--- src/rtl/jogo_pkg.sv ---
// jogo_pkg: state codes, default timings and timer sizing shared by the memory game datapath.
package jogo_pkg;

   typedef enum logic [3:0] {
      INICIAL  = 4'h0,
      ENDERECA = 4'h1,
      ACENDE   = 4'h2,
      APAGA    = 4'h3,
      PROXIMO  = 4'h4,
      FIM      = 4'hF
   } estado_t;

   localparam int T_ON_PADRAO  = 50_000_000;
   localparam int T_OFF_PADRAO = 25_000_000;

   // At least one bit, so that T_ON = T_OFF = 1 still yields a legal counter.
   function automatic int largura_timer(input int a, input int b);
      int m;
      m = a > b ? a : b;
      return m < 2 ? 1 : $clog2(m);
   endfunction

endpackage

--- src/rtl/contador_tempo.sv ---
// contador_tempo: up counter that wraps after reaching ultimo; fim flags the terminal count.
module contador_tempo #(
   parameter int W = 1
) (
   input  logic         clock,
   input  logic         reset,
   input  logic         zera,
   input  logic         conta,
   input  logic [W-1:0] ultimo,
   output logic         fim
);

   logic [W-1:0] valor;

   assign fim = valor == ultimo;

   always_ff @(posedge clock or negedge reset)
      if (!reset) valor <= '0;
      else if (zera) valor <= '0;
      else if (conta) valor <= fim ? '0 : valor + 1'b1;

endmodule

--- src/rtl/exibe_sequencia.sv ---
// exibe_sequencia: plays ROM entries 0..limite on the leds, T_ON lit then T_OFF dark each, then pulses pronto.
module exibe_sequencia
   import jogo_pkg::*;
#(
   parameter int T_ON  = T_ON_PADRAO,
   parameter int T_OFF = T_OFF_PADRAO
) (
   input  logic       clock,
   input  logic       reset,
   input  logic       iniciar,
   input  logic [3:0] limite,
   input  logic [3:0] dado,
   output logic [3:0] endereco,
   output logic [3:0] leds,
   output logic       exibindo,
   output logic       pronto,
   output logic [3:0] db_estado
);

   localparam int W = largura_timer(T_ON, T_OFF);
   localparam logic [W-1:0] ULT_ON  = W'(T_ON - 1);
   localparam logic [W-1:0] ULT_OFF = W'(T_OFF - 1);

   estado_t    estado, estado_n;
   logic [3:0] endereco_n, leds_n, lim, lim_n;
   logic       zera, conta, fim;

   // One shared timer; only the terminal value changes between lit and dark phases.
   contador_tempo #(.W(W)) u_timer (
      .clock  (clock),
      .reset  (reset),
      .zera   (zera),
      .conta  (conta),
      .ultimo (estado == APAGA ? ULT_OFF : ULT_ON),
      .fim    (fim)
   );

   always_ff @(posedge clock or negedge reset)
      if (!reset) begin
         estado   <= INICIAL;
         endereco <= '0;
         leds     <= '0;
         lim      <= '0;
      end else begin
         estado   <= estado_n;
         endereco <= endereco_n;
         leds     <= leds_n;
         lim      <= lim_n;
      end

   always_comb begin
      estado_n   = estado;
      endereco_n = endereco;
      leds_n     = leds;
      lim_n      = lim;
      zera       = 1'b0;
      conta      = 1'b0;
      case (estado)
         INICIAL: begin
            zera = 1'b1;
            if (iniciar) begin
               endereco_n = '0;
               lim_n      = limite;
               estado_n   = ENDERECA;
            end
         end
         ENDERECA: begin
            zera     = 1'b1;
            leds_n   = dado;
            estado_n = ACENDE;
         end
         ACENDE: begin
            conta = 1'b1;
            if (fim) begin
               zera     = 1'b1;
               leds_n   = '0;
               estado_n = APAGA;
            end
         end
         APAGA: begin
            conta = 1'b1;
            if (fim) begin
               zera     = 1'b1;
               estado_n = PROXIMO;
            end
         end
         // Strict compare keeps endereco from ever wrapping past limite.
         PROXIMO: begin
            if (endereco < lim) begin
               endereco_n = endereco + 4'd1;
               estado_n   = ENDERECA;
            end else estado_n = FIM;
         end
         FIM:     estado_n = INICIAL;
         default: estado_n = INICIAL;
      endcase
   end

   assign exibindo  = estado != INICIAL && estado != FIM;
   assign pronto    = estado == FIM;
   assign db_estado = estado;

endmodule
--- config.mk ---
export PLATFORM = ihp-sg13g2
export DESIGN_NAME = exibe_sequencia
export DESIGN_NICKNAME = d
export VERILOG_FILES = /design/src/rtl/jogo_pkg.sv /design/src/rtl/contador_tempo.sv /design/src/rtl/exibe_sequencia.sv
export SDC_FILE = /design/constraint.sdc
export NUM_CORES = 1
export LEC_CHECK = 0
export BUFFER_PORTS_ARGS = -buffer_cell sg13g2_buf_2
export CORE_MARGIN = 20
export CORE_UTILIZATION = 55
export CTS_BUF_LIST = sg13g2_buf_4
export DETAILED_ROUTE_END_ITERATION = 10
export PLACE_DENSITY = 0.76
export RECOVER_POWER = 50
export SKIP_LAST_GASP = 1
export SYNTH_ARGS = -nofsm -noshare
export SYNTH_HDL_FRONTEND = slang
export SYNTH_HIERARCHICAL = 1
export SYNTH_SLANG_ARGS = --single-unit
--- constraint.sdc ---
create_clock -name clock -period 3 [get_ports clock]
set_input_delay 0.3 -clock clock [delete_from_list [all_inputs] [get_ports clock]]
set_output_delay 0.3 -clock clock [all_outputs]
set_load 0.05 [all_outputs]
**After elaboration in Yosys (flattened, before gate mapping)**

Index checks and enable logic that the tools add are counted.

- Register bits: 42
- Bits of input ports: 11
- Output and inout bits: 14
- Logic and storage cells: 48

- Add/subtract/negate cells: 2
- Magnitude comparators: 1
- Equality and inequality tests: 11
- Mux-type cells: 17
- Reductions and logical operators: 12

Operator list:

| cell | count |
|---|---|
| 2-to-1 mux 26 bit | 4 |
| 2-to-1 mux 4 bit | 7 |
| adder 26 x 1 -> 26 bit (second input constant) | 1 |
| equality test 26 bit | 1 |
| one-hot mux 4 bit (5 select lines) | 1 |
| one-hot mux 4 bit (2 select lines) | 2 |
| equality test 4 x 2 -> 1 bit (second input constant) | 2 |
| AND reduction 3 bit | 2 |
| nonzero test 2 bit | 3 |
| adder 4 x 1 -> 4 bit (second input constant) | 1 |
| equality test 4 x 1 -> 1 bit (second input constant) | 1 |
| equality test 4 x 3 -> 1 bit (second input constant) | 1 |
| equality test 4 bit (second input constant) | 1 |
| logical NOT 4 bit | 1 |
| < comparator 4 bit | 1 |
| inequality test 2 x 1 -> 1 bit (second input constant) | 2 |
| inequality test 2 bit (second input constant) | 2 |
| inequality test 4 bit (second input constant) | 1 |
| AND reduction 2 bit | 2 |
| nonzero test 4 bit | 1 |
| OR reduction 2 bit | 2 |
| 2-to-1 mux 1 bit | 2 |
| one-hot mux 1 bit (2 select lines) | 1 |
| logical AND 1 bit | 1 |

**Longest topological paths before layout**

Gate-level depths: netlist of the first run.

- Depth after elaboration: 6
- Gate-level depth with buffers: 17
- Gate-level depth less buffers: 14

**Hierarchy**

The synthesis of the first run kept the hierarchy.

Modules (own cells, without submodules):

| module | times used | cells each | area each (um2) | sequential area each (um2) |
|---|---|---|---|---|
| contador_tempo | 1 | 211 | 3334.6 | 1273.7 |
| exibe_sequencia | 1 | 93 | 1582.2 | 783.8 |

**Worst setup path before layout of the first run**

OpenSTA, ideal clock, no wires.

- Kind: register to register
- From: register estado[2] (netlist: db_estado[2])
- To: register u_timer.valor[17]
- Setup time: 0.130 ns
- Arrival: 2.651 ns
- Required time: 2.870 ns
- Path slack: 0.219 ns
- Cell stages (with the launch flop): 18
- Buffers on the path: 3
- Clock period less this slack: 2.781 ns
- Cell sequence: dfrbpq_1 > nor2_1 > and3_1 > inv_1 > xor2_1 > nor4_1 > nand3_1 > buf_4 > buf_1 > nor2_1 > nand2b_1 > and2_1 > buf_4 > nor2_2 > nor2_1 > nand4_1 > xor2_1 > nor3_1

- Cells in the longest elaborated chain, start to end: 6
- Elaborated cells between the ends (all ways): 15
- Those cells by class: eq/ne (4); mux (7); reduce/logical (4)

RTL lines:

| what | RTL line | source |
|---|---|---|
| start, declared | exibe_sequencia.sv:24 | `estado_t estado, estado_n;` |
| start signal, assigned | exibe_sequencia.sv:45 | `estado <= estado_n;` |
| equality test 4 x 2 -> 1 bit * | exibe_sequencia.sv:34 | `.ultimo (estado == APAGA ? ULT_OFF : ULT_ON),` |
| 2-to-1 mux 26 bit * | exibe_sequencia.sv:34 |  |
| equality test 26 bit * | contador_tempo.sv:15 | `assign fim = valor == ultimo;` |
| via fim | exibe_sequencia.sv:26 | `logic zera, conta, fim;` |
| 2-to-1 mux 1 bit * | exibe_sequencia.sv:74, exibe_sequencia.sv:82 |  |
| one-hot mux 1 bit (2 select lines) * | exibe_sequencia.sv:58 | `case (estado)` |
| via zera | exibe_sequencia.sv:26 |  |
| 2-to-1 mux 26 bit or nonzero test 2 bit (tied branches) | -- |  |
| end signal, assigned | contador_tempo.sv:20 | `else if (conta) valor <= fim ? '0 : valor + 1'b1;` |
| end, declared | contador_tempo.sv:13 | `logic [W-1:0] valor;` |

The timed path passes the listed nets; every way through them passes the cells marked *. The select of a mux whose other input is x is not followed.
A chain may end at the register's enable or synchronous reset.

**Final worst setup path of the first run**

Same ends and word-level chain as after synthesis.

==> results of run 1 <==
-- synth_stat cells --
cell and instances:
nand2b_1 6, a221oi_1 5, and2_1 5, dfrbpq_1 42
a21o_1 6, nor2b_1 5, buf_1 3, and4_2 1
nor2_1 17, buf_2 4, inv_1 19, nand3_1 14
nor3_2 11, xor2_1 39, mux2_1 4, a22oi_1 6
and3_1 7, buf_4 4, o21ai_1 26, tielo 1
buf_16 1, nor3_1 12, nand4_1 9, xnor2_1 5
nand2_1 14, or2_1 1, a21oi_1 11, and4_1 5
nand3b_1 3, nor4_1 13, buf_8 2, tiehi 1
nor2_2 2
-- sequential cells by signal, summed over array words and instances, names as in the netlist --
| name | count |
|---|---|
| db_estado | 4 |
| endereco | 4 |
| leds | 4 |
| lim | 4 |
| u_timer/valor | 26 |
-- cell type report --
cell class / count / area share, %
tie: 17 / 2.315
timing repair buffer: 45 / 6.537
multi-input combinational: 227 / 47.53
inverter: 19 / 1.941
clock buffer: 9 / 2.451
sequential: 42 / 38.61
clock inverter: 6 / 0.6129
-- path summary, 6_finish.rpt --
kind	startpoint	endpoint	slack (ns)	cells past startpoint
max	db_estado[2]$_DFFE_PN0P_	u_timer/valor[17]$_DFFE_PN0P_	0.25	15
min	dado[2]	leds[2]$_DFFE_PN0P_	0.25	3
max reg2reg	db_estado[2]$_DFFE_PN0P_	u_timer/valor[17]$_DFFE_PN0P_	0.25	15
min reg2reg	endereco[3]$_DFFE_PN0P_	endereco[3]$_DFFE_PN0P_	0.31	2
max in group asynchronous	reset	leds[3]$_DFFE_PN0P_	1.95	4
min in group asynchronous	reset	endereco[1]$_DFFE_PN0P_	0.35	1
-- logic make-up after synthesis --
group / count (synthesis) / synth area share, %
compound gates: 54 / 11.18
xor+xnor: 44 / 12.99
simple gates: 125 / 25.87
other cells: 2 / 0.2952
mux: 4 / 1.476
buf+inv: 33 / 6.347
flops: 42 / 41.85
-- power by group --
part | total [W] | switching, W | internal (W)
Sequential | 0.000731 | 0 | 0.000731
Clock | 0.000248 | 0.000131 | 0.000116
Combinational | 0.0000220 | 0.0000136 | 0.00000836
Total | 0.00100 | 0.000145 | 0.000855
-- worst max-delay path: stages, from the launching register on --
cell      delay, ns
dfrbpq_1       0.23
nor2_1         0.10
and3_1         0.25
inv_1          0.16
xor2_1         0.13
nor4_1         0.16
nand4_1        0.29
nor2_1         0.27
nand2b_1       0.13
and2_1         0.18
nor2_2         0.09
nor2_1         0.08
buf_1          0.17
nand4_1        0.17
xor2_1         0.13
nor3_1         0.08
-- layer usage --
metal / global-route usage (%) / up-vias
Metal1: - / 1205
Metal2: 17.00 / 1022
Metal3: 10.41 / 71
Metal4: 0.02643 / 0
Metal5: 0 / -
-- through the flow --
step                      cells  utilization, %
after floorplan             319               -
after global placement      350           60.78
after detailed placement    350           60.78
after CTS                   365           62.69
after global routing        365           62.44
final                       365           62.44
==> flow_metrics.env, run 1 <==
export IMPL_status="complete, no violations"
export IMPL_rsz0062_at_grt="false"
export IMPL_grt_util_all_layers_pct=6.653
export IMPL_cts_root_buf="buf_4"
export IMPL_ant_nets=0
export IMPL_gp_congestion=0.5204
export IMPL_layout_common_cells="dfrbpq_1 (42), xor2_1 (39), buf_1 (33)"
export IMPL_netlist_cell_type_count=33
export IMPL_drv_slew=0
export IMPL_drive_gt1_share_pct=9.589
export IMPL_place_area_um2=5187
export IMPL_critPathCaptureType="flop"
export IMPL_dr_wl_metal4_um=299
export IMPL_vias_per_cell=6.296
export IMPL_path_class="flop to flop"
export IMPL_tightest_slew_ns=0.4158
export IMPL_route_metal3_wl_mm=3.556
export IMPL_grt_pass1_vias=2271
export IMPL_grt_max_degree=9
export IMPL_cts_resized_gates=0
export IMPL_grt_pass1_wl_mm=13.56
export IMPL_hold_buffers=0
export IMPL_highest_layer="Metal4"
export IMPL_yosysSeqAreaShare_pct=41.85
export IMPL_postLayoutCellArea_um2=5329
export IMPL_start_kind="flop"
export IMPL_drtIter0Drc=147
export IMPL_clock_latency_ns=0.23
export IMPL_rows=24
export IMPL_cp_arrival_ns=2.85
export IMPL_fp_dieH_um=134.6
export IMPL_clockBufferDepth=2
export IMPL_synthCells=304
export IMPL_finalCritPeriodShare_pct=91.76
export IMPL_design_power_total_w=0.001000
export IMPL_powerDensity_nw_per_um2=187.7
export IMPL_vias=2298
export IMPL_wl_per_cell_um=22.85
export IMPL_overflow=0
export IMPL_diodes=0
export IMPL_cts_buffers=9
export IMPL_worstPathMaxFanout=8
export IMPL_layout_commonest_cell="dfrbpq_1"
export IMPL_multi_input_area_um2=2533
export IMPL_start_util_pct=57.61
export IMPL_postCtsSetupBuffers=0
export IMPL_pre_cts_slack_ns=0.2749
export IMPL_min_period_ns=2.753
export IMPL_hold_path_class="input pin to flop"
export IMPL_max_cap_violations=0
export IMPL_required_ns=3.10
export IMPL_fmax_ghz=0.3633
export IMPL_cts_sinks=42
export IMPL_fin_setup_tns_ns=0
export IMPL_setup_viol=0
export IMPL_avgSynthCellArea_um2=16.17
export IMPL_synth_top_area_share_pct=41.85
export IMPL_whs_ns=0.2456
export IMPL_nWellTaps=0
export IMPL_fillers=452
export IMPL_synthTopCellsByArea="dfrbpq_1 (42%), xor2_1 (12%), o21ai_1 (4.8%)"
export IMPL_drv_fanout=0
export IMPL_clkTransAtPathRegs_ns=0.04
export IMPL_syn2layout_area_growth_pct=8.376
export IMPL_drc=0
export IMPL_maxSlewHeadroom_pct=83.42
export IMPL_wl_metal2_mm=4.485
export IMPL_dieArea_um2=18100
export IMPL_portBuffers=24
export IMPL_dp_hpwl_mm=6.416
export IMPL_seq_area_um2=2058
export IMPL_finalHoldViolCount=0
export IMPL_netlist_area_um2=4917
export IMPL_fp_coreArea_um2=8535
export IMPL_vdd_drop_max_uv=2062
export IMPL_cts_tree="done"
export IMPL_skew_ns=0.007432
export IMPL_synth_top_area_cell="dfrbpq_1"
export IMPL_total_leakage_power_nw=223.3
export IMPL_ctsHtreeMaxLevel=3
export IMPL_firstDrtPassIters=4
export IMPL_fin_nets=372
export IMPL_antenna_found_initial=0
export IMPL_post_route_worst_setup_slack_ns=0.2473
export IMPL_yosysWarnings=4
export IMPL_io_pins=25
export IMPL_die_x_um=134.6
export IMPL_wl_mm=8.341
export IMPL_ys_ff_latch=42
Power figures use the tool's default switching activity.
==> inputs of run 2 (changes only) <==
==> constraint.sdc (replaced) <==
create_clock -name clock -period 3 [get_ports clock]
set_input_delay 0 -clock clock [delete_from_list [all_inputs] [get_ports clock]]
set_output_delay 0 -clock clock [all_outputs]
set_load 0.05 [all_outputs]
==> flow_metrics.env, run 2 (synthesized netlist as in run 1, its figures left out) <==
export IMPL_tightest_slew_ns=0.3618
export IMPL_firstDrtPassIters=4
export IMPL_reg2reg_slack_ns=0.31
export IMPL_p_switching_w=0.0001500
export IMPL_top_register="u_timer/valor"
export IMPL_maxSlewHeadroom_pct=85.57
export IMPL_drtIter0Drc=105
export IMPL_required_ns=3.10
export IMPL_min_period_ns=2.692
export IMPL_wl_per_cell_um=23.06
export IMPL_r2r_start="db_estado[2]$_DFFE_PN0P_"
export IMPL_critPathSlowestCell="nand4_1"
export IMPL_dieArea_um2=18100
export IMPL_status="complete, no violations"
export IMPL_critPathCaptureType="flop"
export IMPL_largest_register_ffs=26
export IMPL_clock_latency_ns=0.24
export IMPL_cts_sinks=42
export IMPL_ctsHtreeMaxLevel=3
export IMPL_nWellTaps=0
export IMPL_layout_commonest_cell="dfrbpq_1"
export IMPL_vdd_drop_max_uv=2462
export IMPL_rows=24
export IMPL_drv_fanout=0
export IMPL_overflow=0
export IMPL_layout_common_cells="dfrbpq_1 (42), xor2_1 (39), buf_1 (33)"
export IMPL_postLayoutCellArea_um2=5479
export IMPL_postCtsSetupBuffers=0
export IMPL_path_class="flop to flop"
export IMPL_p_clk_share_pct=24.9
export IMPL_pre_cts_slack_ns=0.3120
export IMPL_hold_depth=3
export IMPL_grt_pass1_wl_mm=14.11
export IMPL_powerDensity_nw_per_um2=184.6
export IMPL_portBuffers=24
export IMPL_die_x_um=134.6
export IMPL_combPwrFrac_pct=2.9
export IMPL_drv_slew=0
export IMPL_wl_mm=8.623
export IMPL_r2r_end="u_timer/valor[19]$_DFFE_PN0P_"
export IMPL_diodes=0
export IMPL_hold_path_class="input pin to flop"
export IMPL_cts_tree="done"
export IMPL_io_pins=25
export IMPL_start_kind="flop"
export IMPL_clockBufferDepth=2
export IMPL_syn2layout_area_growth_pct=11.44
export IMPL_skew_ns=0.009089
export IMPL_cts_root_buf="buf_4"
export IMPL_p_seq_share_pct=72.2
export IMPL_fp_coreArea_um2=8535
export IMPL_p_sw_share_pct=14.83
export IMPL_ant_nets=0
export IMPL_rsz0062_at_grt="false"
export IMPL_worstPathMaxFanout=8
export IMPL_place_area_um2=5187
export IMPL_crit_end="u_timer/valor[19]$_DFFE_PN0P_"
export IMPL_finalCritPeriodShare_pct=89.75
export IMPL_grt_util_all_layers_pct=6.927
export IMPL_antenna_found_initial=0
export IMPL_drive_gt1_share_pct=9.626
export IMPL_vias_per_cell=6.286
export IMPL_clkTransAtPathRegs_ns=0.04
export IMPL_startpoint="db_estado[2]$_DFFE_PN0P_"
export IMPL_gp_congestion=0.5194
export IMPL_dp_cells=350
export IMPL_final_cells=374
export IMPL_setup_viol=0
export IMPL_fin_nets=381
export IMPL_drc=0
export IMPL_finalHoldViolCount=0
export IMPL_p_int_w=0.0008613
export IMPL_grt_max_degree=9
export IMPL_cp_arrival_ns=2.80
export IMPL_cts_buffers=9
export IMPL_vias=2351
export IMPL_max_cap_violations=0
export IMPL_dp_hpwl_mm=6.507
export IMPL_fmax_ghz=0.3714
export IMPL_grt_pass1_vias=2362
export IMPL_max_stage_delay_ns=0.29
export IMPL_total_leakage_power_nw=213.5
export IMPL_start_util_pct=57.61
export IMPL_fp_dieH_um=134.6
export IMPL_fin_setup_tns_ns=0
export IMPL_rr_worst_depth=15
export IMPL_post_route_worst_setup_slack_ns=0.3076
export IMPL_crit_chain="nor2_1, and3_1, inv_1, xor2_1, nor4_1, nand4_1, nor2_2, nand2b_1, and2_1, nor2_2, nor2_1, buf_1, nand4_1, xor2_1, nor3_2"
## run 2: changes by cell type in the layout (fill, tap and decap cells not counted)
cell,previous run,this run
dlygate4sd3_1,0,9
nor2_1,17,16
nor2_2,2,3
## run 2: power groups by stage
stage / combinational, W / clock [W] / sequential, W
after floorplan: 0.00000785 / 0 / 0.000740
after global placement: 0.0000217 / 0 / 0.000740
after detailed placement: 0.0000222 / 0 / 0.000740
after CTS: 0.0000295 / 0.000256 / 0.000730
after global routing: 0.0000322 / 0.000278 / 0.000729
final: 0.0000295 / 0.000252 / 0.000730
## run 2: worst max-delay path, delay by kind of cell, from the launching register on
| kind | cells | cell delay (ns) |
|---|---|---|
| simple gates | 11 | 1.70 |
| buf+inv | 2 | 0.34 |
| xor+xnor | 2 | 0.27 |
| flops | 1 | 0.24 |
## run 2: cell type report
class                      count  area [µm²]
sequential                    42        2058
multi-input combinational    227        2537
clock buffer                   9       130.6
timing repair buffer          54       495.3
fill                         468        3055
clock inverter                 6       32.66
tie                           17       123.4
inverter                      19       103.4
## run 2: how the worst min path moves through the flow
stage	startpoint	end	slack, ns
after floorplan	reset	db_estado[0]$_DFFE_PN0P_	0.1
after global placement	dado[0]	leds[0]$_DFFE_PN0P_	0.18
after detailed placement	dado[1]	leds[1]$_DFFE_PN0P_	0.19
after CTS	iniciar	db_estado[0]$_DFFE_PN0P_	0.006
after global routing	iniciar	db_estado[0]$_DFFE_PN0P_	0.004
final	iniciar	db_estado[0]$_DFFE_PN0P_	0.02
## run 2: per-layer routing
layer / vias up / wire, µm / GRT usage (%)
Metal1: 1218 / - / -
Metal2: 1084 / 4716 / 17.84
Metal3: 49 / 3681 / 10.69
Metal4: 0 / 225 / 0.07930
Metal5: - / 0 / 0
## run 2: metrics by stage
step	hold slack [ns]	utilization, %	power, W
floorplan	0.09701	-	0.0007481
global placement	0.1772	60.78	0.0007615
detailed placement	0.1852	60.78	0.0007620
CTS	0.006011	64.41	0.001016
global route	0.004218	64.20	0.001040
finish	0.01963	64.20	0.001012
## run 2: repair_timing
| item | CTS | global route |
|---|---|---|
| hold endpoints to repair | 13 | 0 |
| hold buffers | 9 | 0 |
| gates resized for setup | 0 | 1 |
| setup endpoints to repair | 0 | 1 |
==> inputs of run 3 (changes only) <==
--- a/config.mk
+++ b/config.mk
@@ -13,4 +13,5 @@
 export PLACE_DENSITY = 0.76
 export RECOVER_POWER = 50
+export SETUP_SLACK_MARGIN = 0.05
 export SKIP_LAST_GASP = 1
 export SYNTH_ARGS = -nofsm -noshare
==> constraint.sdc (replaced) <==
create_clock -name clock -period 3 [get_ports clock]
set_input_delay 0.75 -clock clock [delete_from_list [all_inputs] [get_ports clock]]
set_output_delay 0.75 -clock clock [all_outputs]
set_load 0.05 [all_outputs]
==> flow_metrics.env, run 3 (synthesized netlist as in run 1, its figures left out) <==
export IMPL_status="complete, no violations"
export IMPL_skew_ns=0.005881
export IMPL_antenna_found_initial=0
export IMPL_wl_per_cell_um=22.88
export IMPL_drv_fanout=0
export IMPL_setup_viol=0
export IMPL_finalHoldViolCount=0
export IMPL_layout_commonest_cell="dfrbpq_1"
export IMPL_post_route_util_pct=62.63
export IMPL_ant_nets=0
export IMPL_postLayoutCellArea_um2=5345
export IMPL_hold_path_startpoint="db_estado[3]$_DFFE_PN0P_"
export IMPL_postCtsSetupBuffers=0
export IMPL_fmax_ghz=0.3717
export IMPL_cts_tree="done"
export IMPL_drv_slew=0
export IMPL_vdd_drop_max_uv=1239
export IMPL_min_period_ns=2.691
export IMPL_multi_input_area_um2=2529
export IMPL_rsz0062_at_grt="false"
export IMPL_fp_coreArea_um2=8535
export IMPL_syn2layout_area_growth_pct=8.708
export IMPL_hold_path_class="flop to flop"
export IMPL_fp_dieH_um=134.6
export IMPL_drive_gt1_share_pct=12.33
export IMPL_r2r_start="db_estado[2]$_DFFE_PN0P_"
export IMPL_max_cap_violations=0
export IMPL_powerDensity_nw_per_um2=187.7
export IMPL_hold_buffers=0
export IMPL_rows=24
export IMPL_path_class="flop to flop"
export IMPL_cts_buffers=9
export IMPL_die_x_um=134.6
export IMPL_fin_nets=372
export IMPL_firstDrtPassIters=4
export IMPL_clockBufferDepth=2
export IMPL_finalCritPeriodShare_pct=89.69
export IMPL_vias=2288
export IMPL_seq_area_um2=2058
export IMPL_cts_sinks=42
export IMPL_grt_max_degree=9
export IMPL_maxSlewHeadroom_pct=84.84
export IMPL_drtIter0Drc=121
export IMPL_post_route_worst_setup_slack_ns=0.3094
export IMPL_clock_latency_ns=0.23
export IMPL_layout_common_cells="dfrbpq_1 (42), xor2_1 (39), o21ai_1 (26)"
export IMPL_fillers=464
export IMPL_required_ns=3.10
export IMPL_vias_per_cell=6.268
export IMPL_startpoint="db_estado[2]$_DFFE_PN0P_"
export IMPL_critPathCaptureType="flop"
export IMPL_ctsHtreeMaxLevel=3
export IMPL_io_pins=25
export IMPL_dieArea_um2=18100
export IMPL_whs_ns=0.3128
export IMPL_tightest_slew_ns=0.3801
export IMPL_grt_util_all_layers_pct=6.625
export IMPL_start_kind="flop"
export IMPL_dp_hpwl_mm=6.412
export IMPL_drc=0
export IMPL_top_register="u_timer/valor"
export IMPL_cp_arrival_ns=2.79
export IMPL_start_util_pct=57.61
export IMPL_grt_pass1_wl_mm=13.59
export IMPL_total_leakage_power_nw=220.1
export IMPL_diodes=0
export IMPL_cts_resized_gates=0
export IMPL_cts_root_buf="buf_4"
export IMPL_wl_mm=8.350
export IMPL_worstPathMaxFanout=8
export IMPL_pre_cts_slack_ns=0.3260
export IMPL_gp_congestion=0.5199
export IMPL_place_area_um2=5187
export IMPL_largest_register_ffs=26
export IMPL_portBuffers=24
export IMPL_fin_setup_tns_ns=0
export IMPL_overflow=0
export IMPL_nWellTaps=0
export IMPL_grt_pass1_vias=2272
export IMPL_clkTransAtPathRegs_ns=0.05
run 3: power breakdown:
group / internal [W] / switching (W) / total (W)
logic: 0.00000835 / 0.0000134 / 0.0000218
clock network: 0.000116 / 0.000135 / 0.000251
registers: 0.000730 / 0 / 0.000730
total: 0.000855 / 0.000148 / 0.00100
run 3: worst paths after layout:
kind / cells past startpoint / slack (ns) / endpoint
min reg2reg: 1 / 0.31 / db_estado[0]$_DFFE_PN0P_
min in group asynchronous: 1 / 0.82 / endereco[1]$_DFFE_PN0P_
max reg2reg: 15 / 0.31 / u_timer/valor[17]$_DFFE_PN0P_
max: 15 / 0.31 / u_timer/valor[17]$_DFFE_PN0P_
max in group asynchronous: 3 / 1.67 / u_timer/valor[17]$_DFFE_PN0P_
min: 1 / 0.31 / db_estado[0]$_DFFE_PN0P_
run 3: metrics by stage:
step / total power (W) / cells
2_1_floorplan: 0.0007481 / 319
3_3_place_gp: 0.0007614 / 350
3_5_place_dp: 0.0007616 / 350
4_1_cts: 0.001010 / 365
5_1_grt: 0.001031 / 365
6_report: 0.001004 / 365
run 3: metal layers:
layer | vias up | wire (µm) | share of wire [%] | global-route usage [%]
Metal1 | 1205 | - | - | -
Metal4 | 0 | 325 | 3.9 | 0
Metal3 | 63 | 3609 | 43 | 10.43
Metal2 | 1020 | 4416 | 53 | 16.86
Metal5 | - | 0 | 0 | 0
run 3: cell type report:
class / count / area share, %
Tie cell: 17 / 2.308
Clock buffer: 9 / 2.444
Inverter: 19 / 1.935
Multi-Input combinational cell: 227 / 47.32
Timing Repair Buffer: 45 / 6.891
Sequential cell: 42 / 38.49
Clock inverter: 6 / 0.6110
run 3: critical path: stages, from the launching register on:
cell	delay, ns
dfrbpq_1	0.23
nor2_1	0.10
and3_1	0.24
inv_1	0.16
xor2_1	0.13
nor4_1	0.15
nand4_1	0.27
nor2_1	0.25
nand2b_1	0.12
and2_1	0.18
nor2_2	0.09
nor2_1	0.09
buf_1	0.18
nand4_1	0.17
xor2_1	0.13
nor3_1	0.08
